**src/rtl/tmr_scrub_pkg.sv**
```systemverilog
// Shared types and helpers for the TMR scrub controller.
// State encoding, default timing constants and an index-width helper.
package tmr_scrub_pkg;

    typedef enum logic [2:0] {
        IDLE  = 3'd0,
        WAIT  = 3'd1,
        READ  = 3'd2,
        VOTE  = 3'd3,
        WRITE = 3'd4
    } scrub_state_e;

    localparam int DEF_INTERVAL   = 1024;
    localparam int DEF_RD_TIMEOUT = 15;

    // Bits needed to hold an index 0..n-1, never less than one.
    function automatic int idx_w(input int n);
        return (n > 1) ? $clog2(n) : 1;
    endfunction

endpackage

```
**src/rtl/tmr_word_voter.sv**
```systemverilog
// Bitwise 2-of-3 majority voter with disagreement flags.
// Purely combinational; shared by the TMR blocks.
module tmr_word_voter #(
    parameter int WIDTH = 32
) (
    input  logic [WIDTH-1:0] a,
    input  logic [WIDTH-1:0] b,
    input  logic [WIDTH-1:0] c,
    output logic [WIDTH-1:0] voted,
    output logic             mismatch,
    output logic             uncorr
);

    assign voted    = (a & b) | (b & c) | (a & c);
    assign mismatch = (a != voted) || (b != voted) || (c != voted);
    // All three copies differ pairwise: the vote cannot be trusted.
    assign uncorr   = (a != b) && (b != c) && (a != c);

endmodule

```
**src/rtl/tmr_scrub_ctrl.sv**
```systemverilog
// Round-robin scrubber for triplicated register banks: read, vote, write back.
// Optional per-bank sticky error map when TMR_SCRUB_STATS_EN is defined.
module tmr_scrub_ctrl
    import tmr_scrub_pkg::*;
#(
    parameter int N_BANKS    = 8,
    parameter int WIDTH      = 32,
    parameter int INTERVAL   = DEF_INTERVAL,
    parameter int RD_TIMEOUT = DEF_RD_TIMEOUT,
    parameter int CNT_W      = 16
) (
    input  logic                        clk,
    input  logic                        rstn,
    input  logic                        en,
    input  logic                        force_scrub,
    input  logic                        clr_cnt,
    output logic [idx_w(N_BANKS)-1:0]   bank_sel,
    output logic                        rd_req,
    input  logic                        rd_valid,
    input  logic [WIDTH-1:0]            copy_a,
    input  logic [WIDTH-1:0]            copy_b,
    input  logic [WIDTH-1:0]            copy_c,
    output logic                        wr_en,
    output logic [WIDTH-1:0]            wr_data,
    output logic                        err_corr,
    output logic                        err_uncorr,
    output logic                        err_timeout,
    output logic [CNT_W-1:0]            err_cnt,
    output logic                        busy,
`ifdef TMR_SCRUB_STATS_EN
    output logic [N_BANKS-1:0]          err_map,
`endif
    output scrub_state_e                state_dbg
);

    localparam int BW = idx_w(N_BANKS);
    localparam int IW = idx_w(INTERVAL);
    localparam int TW = idx_w(RD_TIMEOUT);
    localparam logic [BW-1:0] BANK_LAST = BW'(N_BANKS - 1);
    localparam logic [IW-1:0] INT_LAST  = IW'(INTERVAL - 1);
    localparam logic [TW-1:0] TO_LAST   = TW'(RD_TIMEOUT - 1);

    scrub_state_e     state;
    logic [IW-1:0]    icnt;
    logic [TW-1:0]    tcnt;
    logic [WIDTH-1:0] cp_a, cp_b, cp_c;
    logic [WIDTH-1:0] voted;
    logic             mismatch, uncorr;
    logic [BW-1:0]    next_bank;

    assign state_dbg = state;
    assign next_bank = (bank_sel == BANK_LAST) ? '0 : bank_sel + BW'(1);

    tmr_word_voter #(.WIDTH(WIDTH)) u_voter (
        .a        (cp_a),
        .b        (cp_b),
        .c        (cp_c),
        .voted    (voted),
        .mismatch (mismatch),
        .uncorr   (uncorr)
    );

    // Read handshake: rd_req rises on entry to READ and holds until the cycle
    // rd_valid is sampled high (or the timeout fires); rd_valid is ignored
    // whenever rd_req is low.
    always_ff @(posedge clk or negedge rstn) begin
        if (!rstn) begin
            state       <= IDLE;
            bank_sel    <= '0;
            icnt        <= '0;
            tcnt        <= '0;
            cp_a        <= '0;
            cp_b        <= '0;
            cp_c        <= '0;
            rd_req      <= 1'b0;
            wr_en       <= 1'b0;
            wr_data     <= '0;
            err_corr    <= 1'b0;
            err_uncorr  <= 1'b0;
            err_timeout <= 1'b0;
            busy        <= 1'b0;
        end else begin
            wr_en       <= 1'b0;
            err_corr    <= 1'b0;
            err_uncorr  <= 1'b0;
            err_timeout <= 1'b0;
            case (state)
                IDLE: begin
                    if (en) begin
                        state <= WAIT;
                        icnt  <= '0;
                    end
                end
                WAIT: begin
                    if (!en) begin
                        state <= IDLE;
                    end else if (icnt == INT_LAST || force_scrub) begin
                        state  <= READ;
                        rd_req <= 1'b1;
                        busy   <= 1'b1;
                        tcnt   <= '0;
                    end else begin
                        icnt <= icnt + IW'(1);
                    end
                end
                READ: begin
                    if (rd_valid) begin
                        cp_a   <= copy_a;
                        cp_b   <= copy_b;
                        cp_c   <= copy_c;
                        rd_req <= 1'b0;
                        state  <= VOTE;
                    end else if (tcnt == TO_LAST) begin
                        rd_req      <= 1'b0;
                        busy        <= 1'b0;
                        err_timeout <= 1'b1;
                        bank_sel    <= next_bank;
                        icnt        <= '0;
                        state       <= en ? WAIT : IDLE;
                    end else begin
                        tcnt <= tcnt + TW'(1);
                    end
                end
                VOTE: begin
                    if (mismatch) begin
                        state      <= WRITE;
                        wr_en      <= 1'b1;
                        wr_data    <= voted;
                        err_uncorr <= uncorr;
                        err_corr   <= !uncorr;
                    end else begin
                        busy     <= 1'b0;
                        bank_sel <= next_bank;
                        icnt     <= '0;
                        state    <= en ? WAIT : IDLE;
                    end
                end
                WRITE: begin
                    busy     <= 1'b0;
                    bank_sel <= next_bank;
                    icnt     <= '0;
                    state    <= en ? WAIT : IDLE;
                end
                default: state <= IDLE;
            endcase
        end
    end

    // The count updates at the end of WRITE so a clear seen alongside the
    // error pulse still wins.
    always_ff @(posedge clk or negedge rstn) begin
        if (!rstn) begin
            err_cnt <= '0;
        end else if (clr_cnt) begin
            err_cnt <= '0;
        end else if (state == WRITE && !(&err_cnt)) begin
            err_cnt <= err_cnt + CNT_W'(1);
        end
    end

`ifdef TMR_SCRUB_STATS_EN
    always_ff @(posedge clk or negedge rstn) begin
        if (!rstn) begin
            err_map <= '0;
        end else if (clr_cnt) begin
            err_map <= '0;
        end else if (state == WRITE) begin
            err_map[bank_sel] <= 1'b1;
        end
    end
`endif

endmodule
```
**config.mk**
```make
export PLATFORM = asap7
export DESIGN_NAME = tmr_scrub_ctrl
export DESIGN_NICKNAME = d
export VERILOG_FILES = /design/src/rtl/tmr_scrub_pkg.sv /design/src/rtl/tmr_word_voter.sv /design/src/rtl/tmr_scrub_ctrl.sv
export SDC_FILE = /design/constraint.sdc
export NUM_CORES = 1
export LEC_CHECK = 0
export ABC_AREA = 1
export BUFFER_PORTS_ARGS = -buffer_cell BUFx3_ASAP7_75t_R
export CAP_MARGIN = 5
export CORE_MARGIN = 1.5
export CORE_UTILIZATION = 40
export CORNER = TC
export CTS_BUF_LIST = BUFx8_ASAP7_75t_R
export DETAILED_ROUTE_END_ITERATION = 7
export SYNTH_ARGS = -nofsm -noshare
export SYNTH_HDL_FRONTEND = slang
export SYNTH_SLANG_ARGS = --single-unit
```
**constraint.sdc**
```tcl
# times in ps, capacitances in fF
create_clock -name clk -period 760 [get_ports clk]
set_input_delay 114 -clock clk [delete_from_list [all_inputs] [get_ports clk]]
set_output_delay 114 -clock clk [all_outputs]
set_load 10 [all_outputs]
```
==> out/results.ini, run 1 <==
[clock_tree]
clockBufferDepth = 2
ctsHoldBuffers = 0
clk_latency_ps = 67
h-tree-depth = 4
ctsRootBufferMaster = BUFx8
cts_sinks = 170
ctsResizeCount = 0
tritoncts = built
clk_pin_slew_ps = 19
cts_buffers = 17
postCtsSetupBuffers = 0

[power_and_ir_drop]
leakage_nw = 133
ir_drop_mv = 2.79
p_total_mw = 1.91
power_density_mw_per_mm2 = 9800

[timing]
worst_pin_slew_ps = 266
fin_crit_ps = 480
finalHoldViolations = 0
setup_tns_ps = 0
hold_slack_ps = 53.1
drv_slew = 0
max_slew_margin_pct = 16.9
rsz0062_at_grt = no
setup_ws_ps = 280
fin_skew_ps = 5.89
max_freq_mhz = 2080
period_share_pct = 63.1
setup_violations = 0

[cells_and_area]
final_nets = 1643
num_antenna_cells = 0
final_cell_area_um2 = 195
fillers = 2245
multi_input_area_um2 = 92.4
final_cells = 1704
area_growth_pct = 14.6
final_util_pct = 46.8
final_layout_size_suffix_gt1_share_pct = 26.4
seq_area_um2 = 64.4

[global_route]
grtUsageTotal_pct = 8.53
grt_overflow = 0
grt_pass1_vias = 10670
grt_max_degree = 100
grt_pass1_wl_mm = 6.00

[critical_path]
end_kind = register
worst_ep_required_time_ps = 807
path_class = register to register
start_kind = register
crit_arrival_ps = 527
path_max_fanout = 41

[die]
std_cell_rows = 75
die_h_um = 23.6
die_area_um2 = 558
pin_count = 162
die_w_um = 23.6
initial_core_util_pct = 40.8
core_area_um2 = 417

[logic_synthesis]
synth_fa_ha_area_share_pct = 2.47
synth_top_area_share_pct = 37.9
synth_top_cells_by_count = DFFASRHQNx1 (170), INVx1 (148), NOR2x1 (148), NAND2x1 (140), AO21x1 (124)
yosys.area_share.simple_pct = 25.0
yosysWarnings = 1
seq_area_frac_synth_pct = 37.9
synthArstFlopShare_pct = 100
yosys_most_used_dff = DFFASRHQNx1
ys_seq_elements = 170
syn_inst = 1247
syn_area_um2 = 170
yosysTopAreaCell = DFFASRHQNx1
synth_most_common_cell = DFFASRHQNx1
synth_xor_area_share_pct = 11.3
synth_area_leaders = DFFASRHQNx1 (38%), NOR2x1 (7.6%), NAND2x1 (7.2%)
synth_comb_area_leader = simple AND/OR/NAND/NOR gates
synth_compound_area_share_pct = 15.6
ys_types = 38
syn_area_per_cell_um2 = 0.136

[detailed_routing]
vias = 11474
wl_m3_mm = 1.99
routedWlPerCell_um = 2.30
post-route-drc-count = 0
drt_pass1_iterations = 4
ant_nets = 0
routed-wl-m4_um = 306
wl_m2_mm = 1.48
viasPerCell = 6.73
drt_iter0_drc = 197
wl_mm = 3.92

[placement]
dpl_worst_slack_ps = 289
place.gp.congestion = 0.599
dp_cells = 1671
place_area_um2 = 190
port_buffers = 161
hpwl_mm = 3.09

[status]
status = finished clean

[worst_hold_path]
min_path_type = primary input to async pin

[job]
maxCapViolations = 0

flip-flops by register name (all words and copies together), names as in the netlist:
name / flops
cp_b: 32
bank_sel: 3
err_timeout: 1
busy: 1
cp_a: 32
cp_c: 32
icnt: 10
err_uncorr: 1
tcnt: 4
wr_en: 1
state_dbg: 3
rd_req: 1
err_cnt: 16
err_corr: 1
wr_data: 32
worst max-delay path, stage by stage, from the launching register on:
cell	delay (ps)
DFFASRHQNx1	82
INVx1	36
AOI21x1	16
NOR2x1	17
NOR2x1	15
NAND2x1	19
NOR2x1	22
NAND2x2	19
NOR3x2	22
NOR2x2	90
BUFx3	72
OA21x2	34
where the power goes:
group | internal, mW | switching, mW | total (mW)
Combinational | 0.522 | 0.632 | 1.15
Clock | 0.0912 | 0.102 | 0.193
Sequential | 0.388 | 0.174 | 0.562
Total | 1.00 | 0.908 | 1.91
area by class of cell:
cell class	count	area share [%]
clock inverter	13	0.494
tie	170	3.82
sequential	170	33.1
multi-input combinational	857	47.4
tap	150	2.24
inverter	159	3.69
clock buffer	19	1.71
timing repair buffer	166	7.56
final timing paths:
kind / from / end / slack [ps] / depth (start not counted)
max in group asynchronous: rstn / err_cnt[5]$_DFFE_PN0P_ / 561 / 2
min in group clk: err_cnt[12]$_DFFE_PN0P_ / err_cnt[12]$_DFFE_PN0P_ / 58 / 1
max: cp_c[27]$_DFFE_PN0P_ / wr_data[8]$_DFFE_PN0P_ / 280 / 11
min reg2reg: err_cnt[12]$_DFFE_PN0P_ / err_cnt[12]$_DFFE_PN0P_ / 58 / 1
max reg2reg: cp_c[27]$_DFFE_PN0P_ / wr_data[8]$_DFFE_PN0P_ / 280 / 11
min: rstn / wr_data[3]$_DFFE_PN0P_ / 53 / 1
cells in the final DEF (no fill, tap or decap), types with 9 or more instances in the layout:
cell type,count
XOR2x1,13
BUFx3,163
NAND2x1,140
INVx1,150
OR4x1,9
INVx2,11
XOR2x2,54
NAND2x2,17
NOR2x1,148
AOI21x1,32
DFFASRHQNx1,170
OAI21x1,55
AO21x1,124
AO21x2,10
BUFx8,19
OA21x2,26
NAND3x1,16
AND3x1,82
TIEHIx1,170
XNOR2x2,46
AOI22x1,9
MAJx2,32
logic make-up (layout without fill, tap and decap cells):
family                     count (synthesis)  count (layout)
and+or+nand+nor                          448             448
AOI/OAI and AO/OA                        259             259
buffers and inverters                    219             357
DFF                                      170             170
xor gates and xnor gates                 118             118
adders and majority gates                 32              32
other                                      1             170
per-layer routing:
metal | share of wire (%) | global-route usage (%) | up-vias
M7 | 0 | 0 | -
M3 | 51 | 17.8 | 534
M6 | 0 | 0 | 0
M4 | 7.8 | 2.81 | 111
M2 | 38 | 18.8 | 6451
M5 | 3.5 | 2.12 | 0
M1 | - | - | 4378
No activity file was read; power rests on OpenSTA's default activity.
==> run 2: changes to the inputs <==
clock period = 490 ps   (was 760 ps; I/O delays follow)
==> out/results.ini, run 2 (synthesis gave the netlist of run 1 again) <==
[status]
status = finished clean

[timing]
fin_skew_ps = 5.63  ; -0.261 ps
drv_slew = 0  ; unchanged
worst_pin_slew_ps = 266  ; -0.368 ps
period_share_pct = 85.0  ; +22 points
rsz0062_at_grt = no
max_freq_mhz = 2400  ; +15%
finalHoldViolations = 0  ; unchanged
setup_tns_ps = 0  ; unchanged
hold_slack_ps = 19.4  ; -33.7 ps
max_slew_margin_pct = 17.0  ; +0.12 points
fin_crit_ps = 417  ; -63.4 ps
setup_violations = 0  ; unchanged
setup_ws_ps = 73.5  ; -207 ps

[detailed_routing]
drt_pass1_iterations = 4  ; unchanged
viasPerCell = 6.74  ; +0.16%
ant_nets = 0  ; unchanged
routedWlPerCell_um = 2.26  ; -1.6%
post-route-drc-count = 0  ; unchanged
drt_iter0_drc = 231  ; +17%
vias = 11526  ; +0.45%
wl_mm = 3.87  ; -1.4%

[worst_hold_path]
min_path_type = primary input to async pin

[clock_tree]
postCtsSetupBuffers = 0  ; unchanged
h-tree-depth = 4  ; unchanged
ctsHoldBuffers = 0  ; unchanged
cts_buffers = 17  ; unchanged
ctsResizeCount = 0  ; unchanged
clockBufferDepth = 2  ; unchanged
cts_sinks = 170  ; unchanged
clk_pin_slew_ps = 19  ; about the same
clk_latency_ps = 68  ; about the same
tritoncts = built
ctsRootBufferMaster = BUFx8

[critical_path]
crit_start = cp_b[27]$_DFFE_PN0P_
path_max_fanout = 37  ; -9.8%
crit_arrival_ps = 465  ; -62 ps
path_class = register to register
regToRegStartpoint = cp_b[27]$_DFFE_PN0P_
reg2reg_slack_ps = 73  ; -207 ps
start_kind = register
worst_ep_required_time_ps = 538  ; -269 ps
end_kind = register

[power_and_ir_drop]
leakage_nw = 134  ; +0.47%
power_density_mw_per_mm2 = 15100  ; +54%
ir_drop_mv = 5.00  ; +79%

[die]
std_cell_rows = 75  ; unchanged
die_w_um = 23.6  ; unchanged
die_area_um2 = 558  ; unchanged
initial_core_util_pct = 40.8  ; unchanged
die_h_um = 23.6  ; unchanged
core_area_um2 = 417  ; unchanged
pin_count = 162  ; unchanged

[global_route]
grtUsageTotal_pct = 8.33  ; -0.21 points
grt_overflow = 0  ; unchanged
grt_max_degree = 90  ; -10%
grt_pass1_vias = 10456  ; -2.0%
grt_pass1_wl_mm = 5.84  ; -2.7%

[cells_and_area]
final_nets = 1649  ; +0.37%
final_layout_size_suffix_gt1_share_pct = 26.6  ; +0.24 points
final_util_pct = 46.8  ; +0.073 points
num_antenna_cells = 0  ; unchanged
mostFrequentLayoutCells = DFFASRHQNx1 (170), TIEHIx1 (170), BUFx3 (168), INVx1 (150), NOR2x1 (148)
final_cells = 1709  ; +0.29%
area_growth_pct = 14.7

[placement]
place.gp.congestion = 0.607  ; +1.4%
dp_cells = 1678  ; +0.42%
hpwl_mm = 3.07  ; -0.93%
dpl_worst_slack_ps = 88.6  ; -200 ps
port_buffers = 161  ; unchanged

[job]
maxCapViolations = 0  ; unchanged

==> run 2: cell count changes in the layout (fill, tap and decap cells not counted) <==
cell	delta
INVx3	+2
BUFx3	+5
INVx4	+4
INVx2	-2
BUFx6f	+1
INVx5	-3
BUFx8	-2
==> run 2: report_power, final <==
part / internal, mW / switching (mW) / leakage [nW]
Combinational: 0.810 / 0.978 / 100
Clock: 0.128 / 0.157 / 5.16
Sequential: 0.602 / 0.270 / 27.9
==> run 2: worst max-delay path: stages, from the launching register on <==
cell         delay [ps]
DFFASRHQNx1          83
INVx1                33
AOI21x1              21
NOR2x1               20
NOR2x1               17
NAND2x1              12
NOR2x1               19
NAND2x2              14
NOR3x2               22
NOR2x2               30
BUFx6f               38
NAND2x1              32
OA21x2               26
==> run 2: path summary, 6_finish.rpt <==
check                                     endpoint  cells after the start
min reg2reg                err_cnt[12]$_DFFE_PN0P_                      1
min in group clk              cp_b[20]$_DFFE_PN0P_                      2
max reg2reg                wr_data[20]$_DFFE_PN0P_                     12
max in group asynchronous   err_cnt[5]$_DFFE_PN0P_                      2
min                         wr_data[7]$_DFFE_PN0P_                      1
max                        wr_data[20]$_DFFE_PN0P_                     12
==> run 2: layout make-up <==
cell class / count / area (um^2)
clock buffers: 17 / 2.97
repair buffers: 172 / 15.3
clock inverters: 14 / 1.04
inverters: 159 / 7.19
multi-input cells: 857 / 92.4
well taps: 150 / 4.37
flip-flops and latches: 170 / 64.4
fillers: 2289 / 221
tie cells: 170 / 7.44
==> run 2: metal layers <==
layer | up-vias | routed length (um) | GRT usage (%)
M3 | 532 | 1940 | 17.1
M5 | 0 | 142 | 2.30
M2 | 6490 | 1480 | 18.5
M6 | 0 | 0 | 0
M1 | 4388 | - | -
M4 | 116 | 306 | 2.64
M7 | - | 0 | 0
==> run 2: per-stage QoR <==
stage | area, um^2 | total power, mW
floorplan | 177 | 2.44
global placement | 191 | 2.67
detailed placement | 191 | 2.68
CTS | 195 | 2.96
global route | 195 | 3.06
finish | 195 | 2.95
==> run 3: changes to the inputs <==
CELL_PAD_IN_SITES_DETAIL_PLACEMENT = 0   (was not set)
CELL_PAD_IN_SITES_GLOBAL_PLACEMENT = 1   (was not set)
GPL_TIMING_DRIVEN = 1   (was not set)
PLACE_DENSITY_LB_ADDON = 0.1   (was not set)
clock period = 470 ps   (was 490 ps; I/O delays follow)
==> out/results.ini, run 3 (synthesis gave the netlist of run 1 again) <==
[status]
status = finished clean

[power_and_ir_drop]
switching_share_pct = 47.9  ; +0.19 points
combPwrFrac_pct = 60.1  ; -0.6 points
power_density_mw_per_mm2 = 15800  ; +4.6%
p_sw_mw = 1.49  ; +5.9%
p_total_mw = 3.11  ; +5.5%
ir_drop_mv = 5.30  ; +6.0%
internal_power_mw = 1.62  ; +5.1%
leakage_nw = 135  ; +1.2%
pwr-share-clk_pct = 10.8  ; +1.1 points
p_seq_share_pct = 29.2  ; -0.4 points

[timing]
max_freq_mhz = 2510  ; +4.7%
finalHoldViolations = 0  ; unchanged
fin_skew_ps = 7.12  ; +1.49 ps
setup_violations = 0  ; unchanged
max_slew_margin_pct = 35.0  ; +18 points
rsz0062_at_grt = no
setup_tns_ps = 0  ; unchanged
period_share_pct = 84.6  ; -0.36 points
fin_crit_ps = 398  ; -18.7 ps
drv_slew = 0  ; unchanged
worst_pin_slew_ps = 208  ; -57.6 ps

[die]
die_area_um2 = 558  ; unchanged
std_cell_rows = 75  ; unchanged
initial_core_util_pct = 40.8  ; unchanged
die_w_um = 23.6  ; unchanged
pin_count = 162  ; unchanged
die_h_um = 23.6  ; unchanged
core_area_um2 = 417  ; unchanged

[critical_path]
end_kind = register
start_kind = register
worst_ep_required_time_ps = 520  ; -19 ps
crit_arrival_ps = 447  ; -17 ps
path_max_fanout = 42  ; +14%
path_class = register to register

[detailed_routing]
vias = 11464  ; -0.54%
drt_iter0_drc = 181  ; -22%
ant_nets = 0  ; unchanged
viasPerCell = 6.70  ; -0.71%
drt_pass1_iterations = 4  ; unchanged
routedWlPerCell_um = 2.29  ; +1.4%
wl_mm = 3.93  ; +1.6%
post-route-drc-count = 0  ; unchanged

[clock_tree]
clk_latency_ps = 71  ; +4 ps
tritoncts = built
clockBufferDepth = 2  ; unchanged
cts_buffers = 17  ; unchanged
postCtsSetupBuffers = 0  ; unchanged
ctsHoldBuffers = 0  ; unchanged
ctsRootBufferMaster = BUFx8
clk_pin_slew_ps = 22  ; +3 ps
ctsResizeCount = 0  ; unchanged
cts_sinks = 170  ; unchanged
h-tree-depth = 4  ; unchanged

[global_route]
grtUsageTotal_pct = 8.71  ; +0.38 points
grt_pass1_vias = 10550  ; +0.90%
grt_overflow = 0  ; unchanged
grt_pass1_wl_mm = 6.02  ; +3.2%
grt_max_degree = 76  ; -16%
grt_use_m2_pct = 19.6  ; +1.1 points
grtUsagem4_pct = 2.77  ; +0.12 points
top_usage_layer = M2
use_m3_pct = 17.5  ; +0.38 points

[cells_and_area]
fillers = 2292  ; +0.13%
num_antenna_cells = 0  ; unchanged
area_growth_pct = 15.6
final_util_pct = 47.2  ; +0.37 points
final_layout_size_suffix_gt1_share_pct = 27.0  ; +0.33 points
final_nets = 1651  ; +0.12%
mostFrequentLayoutCells = DFFASRHQNx1 (170), TIEHIx1 (170), BUFx3 (169), NOR2x1 (148), INVx1 (147)

[job]
maxCapViolations = 0  ; unchanged

[placement]
port_buffers = 161  ; unchanged
hpwl_mm = 3.08  ; +0.31%
place.gp.congestion = 0.567  ; -6.6%

[worst_hold_path]
min_path_type = primary input to async pin

## run 3: cell type report
cell class | instances | area, um^2 | share of cell area [%]
Clock buffer | 17 | 2.97 | 1.51
Inverter | 159 | 7.19 | 3.65
Multi-Input combinational cell | 857 | 92.4 | 47.0
Tie cell | 170 | 7.44 | 3.78
Tap cell | 150 | 4.37 | 2.22
Clock inverter | 15 | 2.29 | 1.16
Timing Repair Buffer | 174 | 15.6 | 7.93
Sequential cell | 170 | 64.4 | 32.8
## run 3: power groups by stage
stage	combinational [mW]	clock, mW	sequential, mW
CTS	1.88	0.340	0.911
finish	1.87	0.334	0.907
detailed placement	1.87	0	0.921
global placement	1.87	0	0.918
floorplan	1.71	0	0.839
global route	1.95	0.356	0.928
## run 3: path summary, 6_finish.rpt
kind | slack, ps | depth (start not counted) | startpoint | end
worst max-delay path | 72 | 12 | cp_b[25]$_DFFE_PN0P_ | wr_data[14]$_DFFE_PN0P_
worst min register to register | 59 | 1 | err_cnt[12]$_DFFE_PN0P_ | err_cnt[12]$_DFFE_PN0P_
max in group asynchronous | 301 | 2 | rstn | cp_a[30]$_DFFE_PN0P_
worst min-delay path | 4 | 1 | rstn | icnt[6]$_DFFE_PN0P_
min in group clk | 16 | 2 | copy_c[31] | cp_c[31]$_DFFE_PN0P_
worst max register to register | 72 | 12 | cp_b[25]$_DFFE_PN0P_ | wr_data[14]$_DFFE_PN0P_
## run 3: stage by stage
step                worst slack (ps)  hold WS [ps]  instances  instance area, um^2
floorplan                        113          49.3       1416                  177
global placement                71.9          58.4       1679                  191
detailed placement              68.5          58.8       1679                  191
CTS                             68.2          12.8       1711                  196
global route                    56.1          5.04       1712                  197
finish                          72.2          4.00       1712                  197
## run 3: layer usage
metal | wire (um) | share of wire (%)
M2 | 1560 | 40
M3 | 1980 | 50
M4 | 242 | 6.2
M5 | 148 | 3.8
M6 | 0 | 0
M7 | 0 | 0
## run 3: critical path, stage by stage, from the launching register on
cell and delay, ps:
DFFASRHQNx1 84, INVx1 37, AOI21x1 21, NOR2x1 17, NOR2x1 16, NAND2x1 15, NOR2x1 14, NAND2x1 16
NOR3x2 25, NOR2x2 17, BUFx6f 36, NAND2x1 32, OA21x2 26
